## src/rtl/lcd_win_ctrl.sv

```systemverilog
// LCD window controller: holds an IMG x IMG image, keeps a movable and
// mirrorable WIN x WIN window into it, and streams that window out in raster
// order after every accepted command.
//
// state    | meaning
// ---------+-------------------------------------------------------------
// S_IDLE   | waiting for cmd_valid; busy=0
// S_LOAD   | writing datain into the image buffer, row-major
// S_UPDATE | one cycle: apply move / mirror / re-centre for the command
// S_OUTPUT | WIN*WIN pixel cycles, then one closing cycle back to idle
module lcd_win_ctrl #(
    parameter int DW  = 8,
    parameter int IMG = 6,
    parameter int WIN = 3
) (
    input  logic          clk,
    input  logic          reset,
    input  logic [DW-1:0] datain,
    input  logic [2:0]    cmd,
    input  logic          cmd_valid,
    output logic [DW-1:0] dataout,
    output logic          output_valid,
    output logic          busy
);

    localparam int CW   = $clog2(IMG);
    localparam int NPIX = IMG * IMG;
    localparam int LW   = $clog2(NPIX);
    localparam int RW   = $clog2(WIN + 1);

    localparam logic [CW-1:0] OMAX  = CW'(IMG - WIN);
    localparam logic [CW-1:0] OCTR  = CW'((IMG - WIN) / 2);
    localparam logic [LW-1:0] LAST  = LW'(NPIX - 1);
    localparam logic [LW-1:0] IMG_L = LW'(IMG);
    localparam logic [RW-1:0] WLAST = RW'(WIN - 1);
    localparam logic [RW-1:0] WEND  = RW'(WIN);

    localparam logic [2:0] C_REFRESH = 3'd0;
    localparam logic [2:0] C_LOAD    = 3'd1;
    localparam logic [2:0] C_RIGHT   = 3'd2;
    localparam logic [2:0] C_LEFT    = 3'd3;
    localparam logic [2:0] C_UP      = 3'd4;
    localparam logic [2:0] C_DOWN    = 3'd5;
    localparam logic [2:0] C_MIRX    = 3'd6;
    localparam logic [2:0] C_MIRY    = 3'd7;

    typedef enum logic [1:0] {S_IDLE, S_LOAD, S_UPDATE, S_OUTPUT} state_t;

    state_t        state_q, state_d;
    logic [2:0]    cmd_q, cmd_d;
    logic [CW-1:0] ox_q, ox_d, oy_q, oy_d;
    logic          mx_q, mx_d, my_q, my_d;
    logic [LW-1:0] lcnt_q, lcnt_d;
    logic [RW-1:0] r_q, r_d, c_q, c_d;
    logic [DW-1:0] buf_q [NPIX];
    logic [DW-1:0] buf_d [NPIX];
    logic [DW-1:0] dout_q, dout_d;
    logic          ov_q, ov_d;
    logic          busy_q, busy_d;

    logic [CW-1:0] row_off, col_off, row_idx, col_idx;
    logic [LW-1:0] pix_addr;

    // Source pixel address for window position (r_q, c_q), mirrors applied
    always_comb begin
        row_off  = my_q ? CW'(WLAST - r_q) : CW'(r_q);
        col_off  = mx_q ? CW'(WLAST - c_q) : CW'(c_q);
        row_idx  = oy_q + row_off;
        col_idx  = ox_q + col_off;
        pix_addr = LW'(row_idx) * IMG_L + LW'(col_idx);
    end

    // Next-state and next-output computation for the command sequencer
    always_comb begin
        state_d = state_q;
        cmd_d   = cmd_q;
        ox_d    = ox_q;
        oy_d    = oy_q;
        mx_d    = mx_q;
        my_d    = my_q;
        lcnt_d  = lcnt_q;
        r_d     = r_q;
        c_d     = c_q;
        buf_d   = buf_q;
        dout_d  = dout_q;
        ov_d    = ov_q;
        busy_d  = busy_q;

        case (state_q)
            S_IDLE: begin
                if (cmd_valid) begin
                    cmd_d  = cmd;
                    busy_d = 1'b1;
                    lcnt_d = '0;
                    state_d = (cmd == C_LOAD) ? S_LOAD : S_UPDATE;
                end
            end
            S_LOAD: begin
                buf_d[lcnt_q] = datain;
                if (lcnt_q == LAST) begin
                    state_d = S_UPDATE;
                end else begin
                    lcnt_d = lcnt_q + LW'(1);
                end
            end
            S_UPDATE: begin
                case (cmd_q)
                    C_LOAD: begin
                        ox_d = OCTR;
                        oy_d = OCTR;
                        mx_d = 1'b0;
                        my_d = 1'b0;
                    end
                    C_RIGHT: if (ox_q < OMAX)  ox_d = ox_q + CW'(1);
                    C_LEFT:  if (ox_q != '0)   ox_d = ox_q - CW'(1);
                    C_DOWN:  if (oy_q < OMAX)  oy_d = oy_q + CW'(1);
                    C_UP:    if (oy_q != '0)   oy_d = oy_q - CW'(1);
                    C_MIRX:  mx_d = ~mx_q;
                    C_MIRY:  my_d = ~my_q;
                    C_REFRESH: ;
                    default: ;
                endcase
                r_d     = '0;
                c_d     = '0;
                state_d = S_OUTPUT;
            end
            S_OUTPUT: begin
                if (r_q != WEND) begin
                    dout_d = buf_q[pix_addr];
                    ov_d   = 1'b1;
                    if (c_q == WLAST) begin
                        c_d = '0;
                        r_d = r_q + RW'(1);
                    end else begin
                        c_d = c_q + RW'(1);
                    end
                end else begin
                    // closing cycle after the last pixel
                    dout_d  = '0;
                    ov_d    = 1'b0;
                    busy_d  = 1'b0;
                    state_d = S_IDLE;
                end
            end
            default: state_d = S_IDLE;
        endcase
    end

    // State, buffer and registered outputs; reset clears the image too
    always_ff @(posedge clk or posedge reset) begin
        if (reset) begin
            state_q <= S_IDLE;
            cmd_q   <= '0;
            ox_q    <= OCTR;
            oy_q    <= OCTR;
            mx_q    <= 1'b0;
            my_q    <= 1'b0;
            lcnt_q  <= '0;
            r_q     <= '0;
            c_q     <= '0;
            for (int i = 0; i < NPIX; i++) buf_q[i] <= '0;
            dout_q  <= '0;
            ov_q    <= 1'b0;
            busy_q  <= 1'b0;
        end else begin
            state_q <= state_d;
            cmd_q   <= cmd_d;
            ox_q    <= ox_d;
            oy_q    <= oy_d;
            mx_q    <= mx_d;
            my_q    <= my_d;
            lcnt_q  <= lcnt_d;
            r_q     <= r_d;
            c_q     <= c_d;
            buf_q   <= buf_d;
            dout_q  <= dout_d;
            ov_q    <= ov_d;
            busy_q  <= busy_d;
        end
    end

    assign dataout      = dout_q;
    assign output_valid = ov_q;
    assign busy         = busy_q;

endmodule
```

## config.mk

```make
export PLATFORM = asap7
export DESIGN_NAME = lcd_win_ctrl
export DESIGN_NICKNAME = d
export VERILOG_FILES = /design/src/rtl/lcd_win_ctrl.sv
export SDC_FILE = /design/constraint.sdc
export NUM_CORES = 1
export LEC_CHECK = 0
export ABC_AREA = 1
export BUFFER_PORTS_ARGS = -buffer_cell BUFx2_ASAP7_75t_R
export CAP_MARGIN = 5
export CORE_MARGIN = 3
export CORE_UTILIZATION = 35
export CORNER = BC
export DETAILED_ROUTE_END_ITERATION = 10
export GPL_TIMING_DRIVEN = 0
export PLACE_DENSITY_LB_ADDON = 0.3
export SLEW_MARGIN = 20
export SYNTH_ARGS = -nofsm -noshare
export SYNTH_HDL_FRONTEND = slang
export SYNTH_SLANG_ARGS = --single-unit
```

## constraint.sdc

```tcl
# times in ps, capacitances in fF
create_clock -name clk -period 980 [get_ports clk]
set_input_delay 196 -clock clk [delete_from_list [all_inputs] [get_ports clk]]
set_output_delay 196 -clock clk [all_outputs]
set_load 2 [all_outputs]
```

# == Word-level counts from Yosys, hierarchy flattened ==
# Cells that the tools add are included.
# word_totals
out_inout_bits,10
in_bits,14
register_bits,321
# op_classes
mul,1
eq_ne,24
muxes,35
n_addsub,12
magnitude_cmp,5
n_bitwise,4
reduce_logical,21
# op_table
operator,n
bitwise mux 288 bit,1
binary-select mux 8 bit (select 6 bit),1
demux 8 bit (select 6 bit),1
2-to-1 mux 8 bit,4
!= test 2 bit (second input constant),11
2-to-1 mux 3 bit,6
case mux 3 bit (3 select lines),2
2-to-1 mux 2 bit,8
>= comparator 7 bit (second input constant),2
NOT 6 -> 7 bit,2
equality test 3 bit (second input constant),4
2-to-1 mux 6 bit,2
case mux 6 bit (2 select lines),1
AND reduction 3 bit,4
nonzero test 3 bit,4
nonzero test 2 bit,5
case mux 2 bit (2 select lines),2
case mux 2 bit (4 select lines),1
AND reduction 2 bit,4
AND reduction 4 bit,2
< comparator 7 x 1 -> 1 bit (second input constant),1
adder 3 x 1 -> 3 bit (second input constant),2
adder 3 bit,2
adder 6 x 1 -> 6 bit (second input constant),1
16 further kinds,29

# == Logic depth before layout (Yosys ltp) ==
# Gate-level depths: netlist of the first run.
# logic_depth
ltp_word,10
ltp_mapped,21
depth_no_buf,18

# == Worst setup path after synthesis of the first run ==
# No wires, ideal clock.
# synth_timing
path_type,register -> register
start,register r_q[0]
end,register dout_q[1] (netlist: dataout[1])
path_stages_with_launch,21
required_ps,964.2
arrival_ps,424.9
setup_slack_ps,539.3
period_less_slack_ps,440.7
setup_ps,15.8
cell_sequence,DFFASRHQNx1 -> BUFx6f -> XNOR2x2 -> AOI21x1 -> INVx1 -> FAx1 -> BUFx2 -> XOR2x2 -> FAx1 -> BUFx2 -> BUFx2 -> BUFx2 -> BUFx3 -> OAI21x1 -> NOR2x1 -> NOR2x1 -> NOR2x1 -> NOR2x1 -> AOI21x1 -> AOI21x1 -> OAI21x1
# synth_via
elab_chain_cells,10
word_cells_on_any_way,11
cone_classes,add/sub: 3; mul: 1; eq/ne: 1; mux: 5; bitwise: 1
# synth_rtl
item,line,text
from (decl),54,"logic [RW-1:0] r_q, r_d, c_q, c_d;"
from (signal assigned),173,r_q <= r_d;
subtractor 2 x 2 -> 3 bit,66,row_off = my_q ? CW'(WLAST - r_q) : CW'(r_q);
2-to-1 mux 3 bit,66,
adder 3 bit,68,row_idx = oy_q + row_off;
multiplier 3 x 2 -> 5 bit,70,pix_addr = LW'(row_idx) * IMG_L + LW'(col_idx);
adder 6 x 3 -> 6 bit,70,
NOT 6 -> 7 bit (not written as such),129,dout_d = buf_q[pix_addr];
binary-select mux 8 bit (select 6 bit),129,
2-to-1 mux 8 bit (not written as such) (2 in series),129,
2-to-1 mux 8 bit *,128,if (r_q != WEND) begin
to (signal assigned),176,dout_q <= dout_d;
to (decl),57,"logic [DW-1:0] dout_q, dout_d;"
# Every way passes the cells marked *; elsewhere a longest branch is shown, timed or not. The select of a mux whose other input is x is not followed.
# A chain may end at the register's enable or synchronous reset.

# == Worst setup path after layout of the first run ==
# layout_timing
start,register r_q[1]
end,register dout_q[3] (netlist: dataout[3])
# Same word-level chain as after synthesis.

==> results list, run 1 <==
- Post-Route Setup TNS: 0 ps
- Entering global routing, the biggest net connects 81 pins.
- The die is 34.02 um tall.
- Counting the buffers created by CTS gives 18.
* GRT overflow: 0
- The number of global-route vias before repair was 17130.
* Ys Warns: 1
- Total length of routed wires: 7.278 mm
- Of all cell types, the one taking the most synthesized area is DFFASRHQNx1.
- Area of the die: 1158 um^2
- After the first detailed-routing iteration, the DRC count stood at 357.
- Clock tree synthesis found a total of 321 sinks.
* Crit path required time: 1035 ps
* # DRC: 0
* Setup repair after global routing missed its margin: no
- For this run, the top clock speed supported by timing is 1.948 GHz.
- The flow ran to the end, and the final reports show no timing, DRC or antenna violations.
- The share of the Yosys chip area taken by registers is 44.28%.
- Measured slew at the worst slew-check pin: 198.1 ps
- Synthesis handed over a netlist of 2089 instances.
* Post-route antenna net violation count: 0
- The final route contains 19610 vias.
- Antenna cells: 0
- Crit Path Max Fanout: 10
* Total routed wire length on the M2 layer: 2.768 mm
- The first global-routing pass estimated 10.60 mm of wire.
* Crit end category: flip-flop
- The worst setup path is launched from a flip-flop.
- Setup Viol. Count Final: 0
- Number of post-CTS setup repair buffers: 0
- Effective utilization at floorplan: 35.68%
* Most used cells in the layout excluding fill and tap cells: 378 x NOR2x1, 350 x NAND2x1, 321 x DFFASRHQNx1, 321 x TIEHIx1, 279 x AO21x1
- Via-per-instance ratio: 7.206
* Critical path type: flip-flop to flip-flop
- Layout overhead on the synthesized area: 11.56%
- DR WL M4: 797 um
- Number of instances resized during post-cts repair: 0
- Most common cell after layout, fill and taps aside: NOR2x1
- TritonCTS built the clock tree.
- In this run the number of H-tree levels came out at 1.
- Input/output buffers: 20
- After detailed routing, the average wire length per cell comes to 2.675 um.
- Row cnt: 102
- Share of final-layout standard cells stronger than drive strength 1: 14.77%
- Clock-pin slew was measured on the worst setup and hold paths at 15 ps.
- Hold-fix buffers at CTS: 0
- Pre-Repair DR Iteration Count: 4
- Counting I/O delays and the setup requirement, the final critical path takes 513.2 ps.
* Hpwl dp: 5.198 mm
- Top layer used by detailed routing: M6
- Syn Std Cell Area: 274.8 um^2
- Detailed routing placed a total of 3.582 mm of wire on M3.
* Global-route usage over all layers: 7.363%
- Hold Violations, Final: 0
- Routability cong.: 0.6042
- After layout, the worst path uses 52.37% of the clock period.
- Measured against its own limit, the worst slew margin works out to 38.10%.
- The tree is rooted in a BUFx8.
- The max-slew violation total from the final report was 0.
- The clock reaches the later pin of the worst-skew pair after 71 ps.
* Floorplan Core Area: 770.3 um^2
* Leading cell types by total area after synthesis: DFFASRHQNx1 44%, NOR2x1 12%, NAND2x1 11%
- Data arrival time of the worst path: 568 ps
- Number of buffers on the longest clock path: 3
- Final net count: 2470
* Number of top-level pins: 24
* Die span in x: 34.02 um
- Of the post-synthesis cell area, the dominant cell type holds 44.28%.
* Path category of the worst min-delay check: flip-flop to flip-flop
- Maximum Capacitance Violations: 0
* Clock tree skew after final layout: 7.706 ps
- Averaged over all synthesized cells, the footprint is 0.1316 um^2.
- FF+latch count, synth: 321
- After synthesis, the netlist uses 30 different library cells.
critical path, stage by stage, from the launching register on:
cell and delay (ps):
DFFASRHQNx1 40, BUFx3 19, XNOR2x2 28, AOI21x1 12, INVx1 15, FAx1 42, BUFx2 26, XOR2x2 30
FAx1 50, BUFx2 26, BUFx2 35, BUFx2 33, BUFx3 34, OAI21x1 15, NOR2x1 10, NOR2x1 12
NOR2x1 10, NOR2x1 14, AOI21x1 13, AOI21x1 11, OAI21x1 10
state kept, by name, indices dropped and copies added, names as in the netlist:
register      flops
cmd_q             3
ox_q              3
my_q              1
mx_q              1
busy              1
buf_q           288
lcnt_q            6
c_q               2
r_q               2
oy_q              3
state_q           2
dataout           8
output_valid      1
kinds of logic (layout without fill, tap and decap cells):
family / after synthesis / count (layout) / synth area share [%]
compound gates: 603 / 603 / 22.03
xor+xnor: 15 / 15 / 0.8753
simple gates: 787 / 787 / 25.24
flops: 321 / 321 / 44.28
buf+inv: 359 / 415 / 7.337
fa+ha+maj: 3 / 3 / 0.2228
other cells: 1 / 321 / 0.01592
Yosys cell counts:
cell type	number
DFFASRHQNx1	321
NAND2x2	3
AOI211x1	5
AO22x1	3
BUFx2	114
BUFx5	1
NAND2x1	350
NOR2x1	378
OR4x1	2
AO32x1	1
AO21x1	279
AND3x1	27
OAI21x1	97
BUFx4	2
AOI21x1	82
FAx1	3
NOR3x1	1
XOR2x2	11
INVx4	1
NAND3x1	2
NOR2x2	1
TIEHIx1	1
BUFx12f	1
OA21x2	136
BUFx3	11
XNOR2x2	4
INVx1	227
AND2x2	20
BUFx6f	2
AND4x1	3
area by class of cell:
type                            instances  area (um^2)
Fill cell                            3816        463.7
Multi-Input combinational cell       1408        132.9
Sequential cell                       321        121.7
Tie cell                              321        14.04
Buffer                                131        10.15
Inverter                              228        10.09
Tap cell                              256        7.465
Clock buffer                           26        7.013
Timing Repair Buffer                   24        2.741
Clock inverter                          6       0.4957
metrics by stage:
| step | setup slack, ps | util [%] | std cells | area (um^2) | hold WS, ps |
|---|---|---|---|---|---|
| after detailed placement | 474.8 | 38.83 | 2689 | 299.1 | 47.64 |
| final | 466.8 | 39.80 | 2721 | 306.6 | 47.87 |
| after global placement | 182.0 | 38.65 | 2685 | 297.8 | 47.58 |
| after global routing | 447.9 | 39.80 | 2721 | 306.6 | 49.30 |
| after floorplan | 364.8 | - | 2409 | 288.8 | 45.91 |
| after CTS | 469.5 | 39.80 | 2721 | 306.6 | 48.15 |
layer usage:
| layer | GRT usage [%] | up-vias |
|---|---|---|
| M4 | 1.693 | 77 |
| M1 | - | 6971 |
| M2 | 17.72 | 11290 |
| M6 | 0 | 0 |
| M5 | 0.9156 | 2 |
| M3 | 15.29 | 1264 |
| M7 | 0 | - |
worst paths after layout:
check / cells after the start / slack [ps] / endpoint / start
max in group asynchronous: 4 / 646 / oy_q[0] / reset
min in group asynchronous: 2 / 136 / buf_q[261] / reset
worst max-delay path: 20 / 467 / dataout[3] / r_q[1]
worst min register to register: 2 / 48 / buf_q[168] / buf_q[168]
worst min-delay path: 2 / 48 / buf_q[168] / buf_q[168]
worst max register to register: 20 / 467 / dataout[3] / r_q[1]
Power of run 1 is left out: the tool's default activity adds up to more than one toggle a clock period on the data nets, which glitch-free logic cannot reach.
==> run 2, diff against run 1 <==
==> constraint.sdc (replaced) <==
# times in ps, capacitances in fF
create_clock -name clk -period 530 [get_ports clk]
set_input_delay 106 -clock clk [delete_from_list [all_inputs] [get_ports clk]]
set_output_delay 106 -clock clk [all_outputs]
set_load 2 [all_outputs]
==> run 2 against run 1 <==
Highest routed layer unchanged. Clock skew is essentially flat. Cell count is the same. Sequential cell count stayed put. First-iteration DRC count up 1.1%. Die area unchanged. Sequential share of layout area about the same. Maximum frequency increased by 1.4%. Non-clock buffer count unchanged. Critical path type unchanged. Clock-buffer cell count unchanged. Global-route usage did not move.
==> results list, run 2 (synthesized netlist as in run 1, its figures left out) <==
- Top register by number of flip-flops: buf_q
* Flip-flop count of the largest register, all copies and words added: 288 (unchanged)
* Combined flip-flop and latch cell area: 121.7 um^2 (unchanged)
- The global placer's final weighted congestion was 0.6042 (unchanged).
* Global-route wire length before repair: 10.60 mm (unchanged)
- The floorplan row count was 102 (unchanged).
* Measured slew at the worst slew-check pin: 210.5 ps (+12.43 ps)
- The iteration-0 DRC count of the detailed router came to 361 (+1.1%).
- The HPWL reported at the end of detailed placement came to 5.198 mm (unchanged).
- The max-slew violation total from the final report is 0 (unchanged).
- Critical register-to-register path startpoint: r_q[1]
- Final period utilization: 95.54% (+43 points)
- Setup repair after global routing missed its margin: no
- Minimum period implied by the final worst setup slack: 506.4 ps (-6.876 ps)
- The number of hold violations in the final report came to 0 (unchanged).
- The die width came to 34.02 um (unchanged).
- Most used cells in the layout excluding fill and tap cells: 378 x NOR2x1, 350 x NAND2x1, 321 x DFFASRHQNx1, 321 x TIEHIx1, 279 x AO21x1
* Clock tree skew after final layout: 7.717 ps (+0.01147 ps)
- Pre-Repair DR Iteration Count: 4 (unchanged)
- The total wire length is 7.279 mm (about the same).
- Number of CTS-inserted buffers: 18 (unchanged)
* Clock latency at the later pin of the worst-skew pair: 71 ps (about the same)
- The worst hold path belongs to the class primary input to async pin.
- Post-detailed-route wirelength per cell: 2.675 um (about the same)
* Capture point of the worst reg-to-reg path: dataout[3]
- The floorplan die area came to 1158 um^2 (unchanged).
* Number of buffers on the longest clock path: 3 (unchanged)
- Register-to-Register Setup Slack: 24 ps (-443 ps)
- The largest stage delay on the critical path came to 50 ps (about the same).
- Chain of cells forming the critical path: BUFx3, XNOR2x2, AOI21x1, INVx1, FAx1, BUFx2, XOR2x2, FAx1, BUFx2, BUFx3, BUFx2, BUFx3, OAI21x1, NOR2x1, NOR2x1, NOR2x1, NOR2x1, AOI21x1, AOI21x1, OAI21x1
* Worst rel slew slack: 34.21% (-3.9 points)
* Hold-fix buffers at CTS: 0 (unchanged)
- The final-stage net count is 2470 (unchanged).
* Global-route usage over all layers: 7.363% (unchanged)
- Total vias in the final route: 19630 (+0.10%)
- Crit Path Max Fanout: 10 (unchanged)
- Most common cell after layout, fill and taps aside: NOR2x1
- The area of the multi-input gates is 132.9 um^2 (unchanged).
- Outcome: finished clean
- Pre-CTS worst setup slack: 24.83 ps (-450.0 ps)
- The worst setup path is captured at a flip-flop.
- The largest net degree at the start of global routing was 81 (unchanged).
* Crit path required time: 585 ps (-450 ps)
- Data arrival time of the worst path: 561 ps (-7 ps)
* Vias in the first global route: 17130 (unchanged)
* Top cell by count, worst path: NOR2x1
* Post-route antenna net violation count: 0 (unchanged)
* Clock slew at the register clock pins of the worst setup and hold paths: 15 ps (about the same)
- Critical path type: flip-flop to flip-flop
- Worst hold slack after final layout: 46.07 ps (-1.798 ps)
- Number of instances resized during post-cts repair: 0 (unchanged)
- Antenna cells: 0 (unchanged)
* Effective utilization at floorplan: 35.68% (unchanged)
- The vertical die dimension is 34.02 um (unchanged).
* Share of final-layout standard cells stronger than drive strength 1: 14.77% (unchanged)
- Root buf cell: BUFx8
* Via-per-instance ratio: 7.213 (+0.10%)
- The I/O pin total is 24 (unchanged).
- The aggregate global routing overflow is 0 (unchanged).
- H-tree level count: 1 (unchanged)
- Startpoint class of the critical path: flip-flop
- Clock tree from TritonCTS: built
- The final worst slack is 23.63 ps (-443.1 ps).
* Number of clock sinks: 321 (unchanged)
- The DRC violations left came to 0 (unchanged).
- Setup Viol. Count Final: 0 (unchanged)
- The number of cells on the worst reg-to-reg path came to 20 (unchanged).
- Filler Cell Count: 3817 (+0.026%)
- Fmax: 1.975 GHz (+1.4%)
- Input/output buffers: 20 (unchanged)
- Floorplan Core Area: 770.3 um^2 (unchanged)
* Worst path slowest cell: FAx1
- The area added between synthesis and finish came to 11.57% (about the same).
- Maximum Capacitance Violations: 0 (unchanged)
* Number of post-CTS setup repair buffers: 0 (unchanged)
## run 2: worst max path at each step
| stage | startpoint | endpoint | slack, ps | cells past startpoint |
|---|---|---|---|---|
| floorplan | reset | ox_q[0] | 5 | 1 |
| global placement | reset | oy_q[0] | -178 | 2 |
| detailed placement | r_q[0] | dataout[3] | 25 | 20 |
| CTS | r_q[0] | dataout[6] | 20 | 20 |
| global route | r_q[1] | dataout[6] | 6 | 20 |
| finish | r_q[1] | dataout[3] | 24 | 20 |
## run 2: stage by stage
step | area, um^2 | std cells | setup TNS (ps) | utilization, %
finish | 306.6 | 2721 | 0 | 39.80
floorplan | 288.8 | 2409 | 0 | -
CTS | 306.6 | 2721 | 0 | 39.80
global route | 306.6 | 2721 | 0 | 39.80
global placement | 297.8 | 2685 | -1817 | 38.65
detailed placement | 299.1 | 2689 | 0 | 38.83
## run 2: critical path: cells and delay by family, from the launching register on
family | cells | cell delay, ps
buffers and inverters | 7 | 180
adders and majority gates | 2 | 92
AOI/OAI and AO/OA | 5 | 61
xor gates and xnor gates | 2 | 58
and+or+nand+nor | 4 | 46
DFF | 1 | 40
## run 2: area by class of cell
cell class	count	share of cell area [%]
Multi-Input combinational cell	1408	43.35
Sequential cell	321	39.68
Tie cell	321	4.579
Buffer	131	3.314
Inverter	228	3.290
Tap cell	256	2.435
Clock buffer	26	2.287
Timing Repair Buffer	24	0.8939
Clock inverter	6	0.1617
## run 2: per-layer routing
metal	wire length (um)	track usage, %
M2	2771	17.72
M3	3583	15.29
M4	794	1.693
M5	127	0.9156
M6	1	0
M7	0	0
Power of run 2 is left out for the same reason.
==> run 3, diff against run 2 <==
--- a/config.mk
+++ b/config.mk
@@ -8,8 +8,8 @@
 export ABC_AREA = 1
 export BUFFER_PORTS_ARGS = -buffer_cell BUFx2_ASAP7_75t_R
 export CAP_MARGIN = 5
-export CORE_MARGIN = 3
-export CORE_UTILIZATION = 35
+export CORE_MARGIN = 2
+export CORE_UTILIZATION = 39
 export CORNER = BC
 export DETAILED_ROUTE_END_ITERATION = 10
 export GPL_TIMING_DRIVEN = 0
==> run 3 against run 2 <==
Setup slack worse by 0.58 ps. Maximum frequency decreased by 0.11%. Wire length fell by 3.5%. First-iteration DRC count is 6.6% higher. Clock-buffer cell count did not move. Critical path type unchanged. Highest routed layer is now M7.
==> results list, run 3 (synthesized netlist as in run 1, its figures left out) <==
- Outcome: finished clean
- Cell family with most CP delay: buffers and inverters
- The tree is rooted in a BUFx8.
- The final-stage net count was 2470 (unchanged).
* Number of post-CTS setup repair buffers: 0 (unchanged)
- Chain of cells forming the critical path: INVx1, NOR2x1, AOI21x1, INVx1, FAx1, BUFx2, XOR2x2, FAx1, BUFx2, BUFx3, BUFx2, BUFx3, OAI21x1, NOR2x1, NOR2x1, NOR2x1, NOR2x1, NAND2x1, AOI21x1, OAI21x1
* Flip-flop count of the largest register, all copies and words added: 288 (unchanged)
- The worst-margin pin slew is 197.8 ps (-12.75 ps).
* Clock tree from TritonCTS: built
- The vertical die dimension was 30.55 um (-10%).
* Global-route usage over all layers: 8.874% (+1.5 points)
- Post-detailed-route wirelength per cell: 2.595 um (-3.0%)
- The total of buffers placed on input and output ports is 20 (unchanged).
* Post-route antenna net violation count: 0 (unchanged)
- The library cell used most frequently in the layout, excluding fill and tap cells, is NOR2x1.
- Global-route wire length before repair: 10.34 mm (-2.5%)
- Final period utilization: 95.65% (+0.11 points)
- The number of hold violations in the final report was 0 (unchanged).
- Layout overhead on the synthesized area: 11.34%
* Critical path type: flip-flop to flip-flop
- Clock slew at the register clock pins of the worst setup and hold paths: 15 ps (about the same)
- The ratio of routed vias to standard cells is 7.227 (+0.19%).
- # DRC: 0 (unchanged)
* Number of CTS-inserted buffers: 18 (unchanged)
* Hold-fix buffers at CTS: 0 (unchanged)
- The global placer's final weighted congestion came to 0.6248 (+3.4%).
* Number of buffers on the longest clock path: 3 (unchanged)
* Fmax: 1.973 GHz (-0.11%)
- Clock tree skew after final layout: 8.756 ps (+1.038 ps)
- Area of the die: 933.1 um^2 (-19%)
- Effective utilization at floorplan: 39.66% (+4.0 points)
* Minimum period implied by the final worst setup slack: 506.9 ps (+0.5793 ps)
* Worst hold slack after final layout: 44.99 ps (-1.082 ps)
- The count of vias placed by the detailed router was 19560 (-0.32%).
- Setup Viol. Count Final: 0 (unchanged)
- The largest net degree at the start of global routing came to 83 (+2.5%).
- The library cells used most frequently in the layout, excluding fill and tap cells, are 378 x NOR2x1, 350 x NAND2x1, 321 x DFFASRHQNx1, 321 x TIEHIx1, 279 x AO21x1.
- Crit end category: flip-flop
* H-tree level count: 1 (unchanged)
- The max-cap violation count came to 0 (unchanged).
- The total wire length is 7.026 mm (-3.5%).
- The fraction of final layout cells with drive strength greater than 1 is 14.73% (-0.035 points).
* Iteration-0 DRC count of the detailed router: 385 (+6.6%)
- Pre-Repair DR Iteration Count: 4 (unchanged)
- Path category of the worst min-delay check: primary input to async pin
- The final antenna diode count was 0 (unchanged).
- The aggregate global routing overflow was 0 (unchanged).
* Startpoint class of the critical path: flip-flop
- The buffering stage count on the worst path with inverters included was 7 (unchanged).
- The area of the core region was 693.0 um^2 (-10%).
* Worst path slowest cell: DFFASRHQNx1
* Vias in the first global route: 17140 (+0.093%)
* Data arrival time of the worst path: 561 ps (about the same)
- The floorplan row count is 97 (-4.9%).
- Number of clock sinks: 321 (unchanged)
- The setup TNS is 0 ps (unchanged).
- The max-slew violation total from the final report came to 0 (unchanged).
- The I/O pin total is 24 (unchanged).
* Slowest stage delay, CP: 50 ps (about the same)
- The required arrival time at the worst endpoint came to 585 ps (about the same).
- Die span in x: 30.55 um (-10%)
- Top register by number of flip-flops: buf_q
* Worst rel slew slack: 38.20% (+4.0 points)
- Crit Path Max Fanout: 10 (unchanged)
* Setup repair after global routing missed its margin: no
* Hpwl dp: 5.049 mm (-2.9%)
- In this design, the critical path's most frequently occurring cell is NOR2x1.
* Clock latency at the later pin of the worst-skew pair: 72 ps (about the same)
## run 3: routing by layer
metal	routed length [um]	GRT usage [%]
M2	2632	21.28
M3	3472	18.38
M4	785	2.325
M5	133	1.153
M6	0	0
M7	2	0
## run 3: final timing paths
check	slack (ps)	startpoint	endpoint	cells after the start
setup / recovery	23	my_q	dataout[6]	20
hold / removal	45	reset	buf_q[256]	2
setup reg to reg	23	my_q	dataout[6]	20
hold reg to reg	48	buf_q[232]	buf_q[232]	2
max in group asynchronous	290	reset	oy_q[0]	4
min in group clk	48	buf_q[232]	buf_q[232]	2
## run 3: per-stage QoR
| step | std cells | area (um^2) | util (%) | setup WS [ps] |
|---|---|---|---|---|
| 2_1_floorplan | 2409 | 288.8 | - | 4.816 |
| 3_3_place_gp | 2672 | 297.4 | 42.91 | -177.8 |
| 3_5_place_dp | 2676 | 298.7 | 43.11 | 19.44 |
| 4_1_cts | 2707 | 306.0 | 44.15 | 16.98 |
| 5_1_grt | 2707 | 306.0 | 44.16 | 3.301 |
| 6_report | 2707 | 306.0 | 44.16 | 23.05 |
## run 3: area by class of cell
type / count / area, um^2
well taps: 243 / 7.086
inverters: 228 / 10.09
multi-input cells: 1408 / 132.9
flip-flops and latches: 321 / 121.7
tie cells: 321 / 14.04
plain buffers: 131 / 10.16
clock inverters: 5 / 0.4520
clock buffers: 26 / 6.794
fillers: 3517 / 387.0
repair buffers: 24 / 2.741
## run 3: worst reg2reg max path, delay by kind of cell, from the launching register on
kind	cells	stage delay (ps)
AO/OA/AOI/OAI	4	57
XOR/XNOR	1	30
adder cells (fa/ha/maj)	2	89
buffers and inverters	7	192
flip-flops	1	50
AND/OR/NAND/NOR	6	71
## run 3: repair_timing
| item | in CTS | in global routing |
|---|---|---|
| resized for setup | 0 | 1 |
| setup endpoints to repair | 0 | 3 |
| endpoints found under the hold margin | 0 | 0 |
Power of run 3 is left out for the same reason.
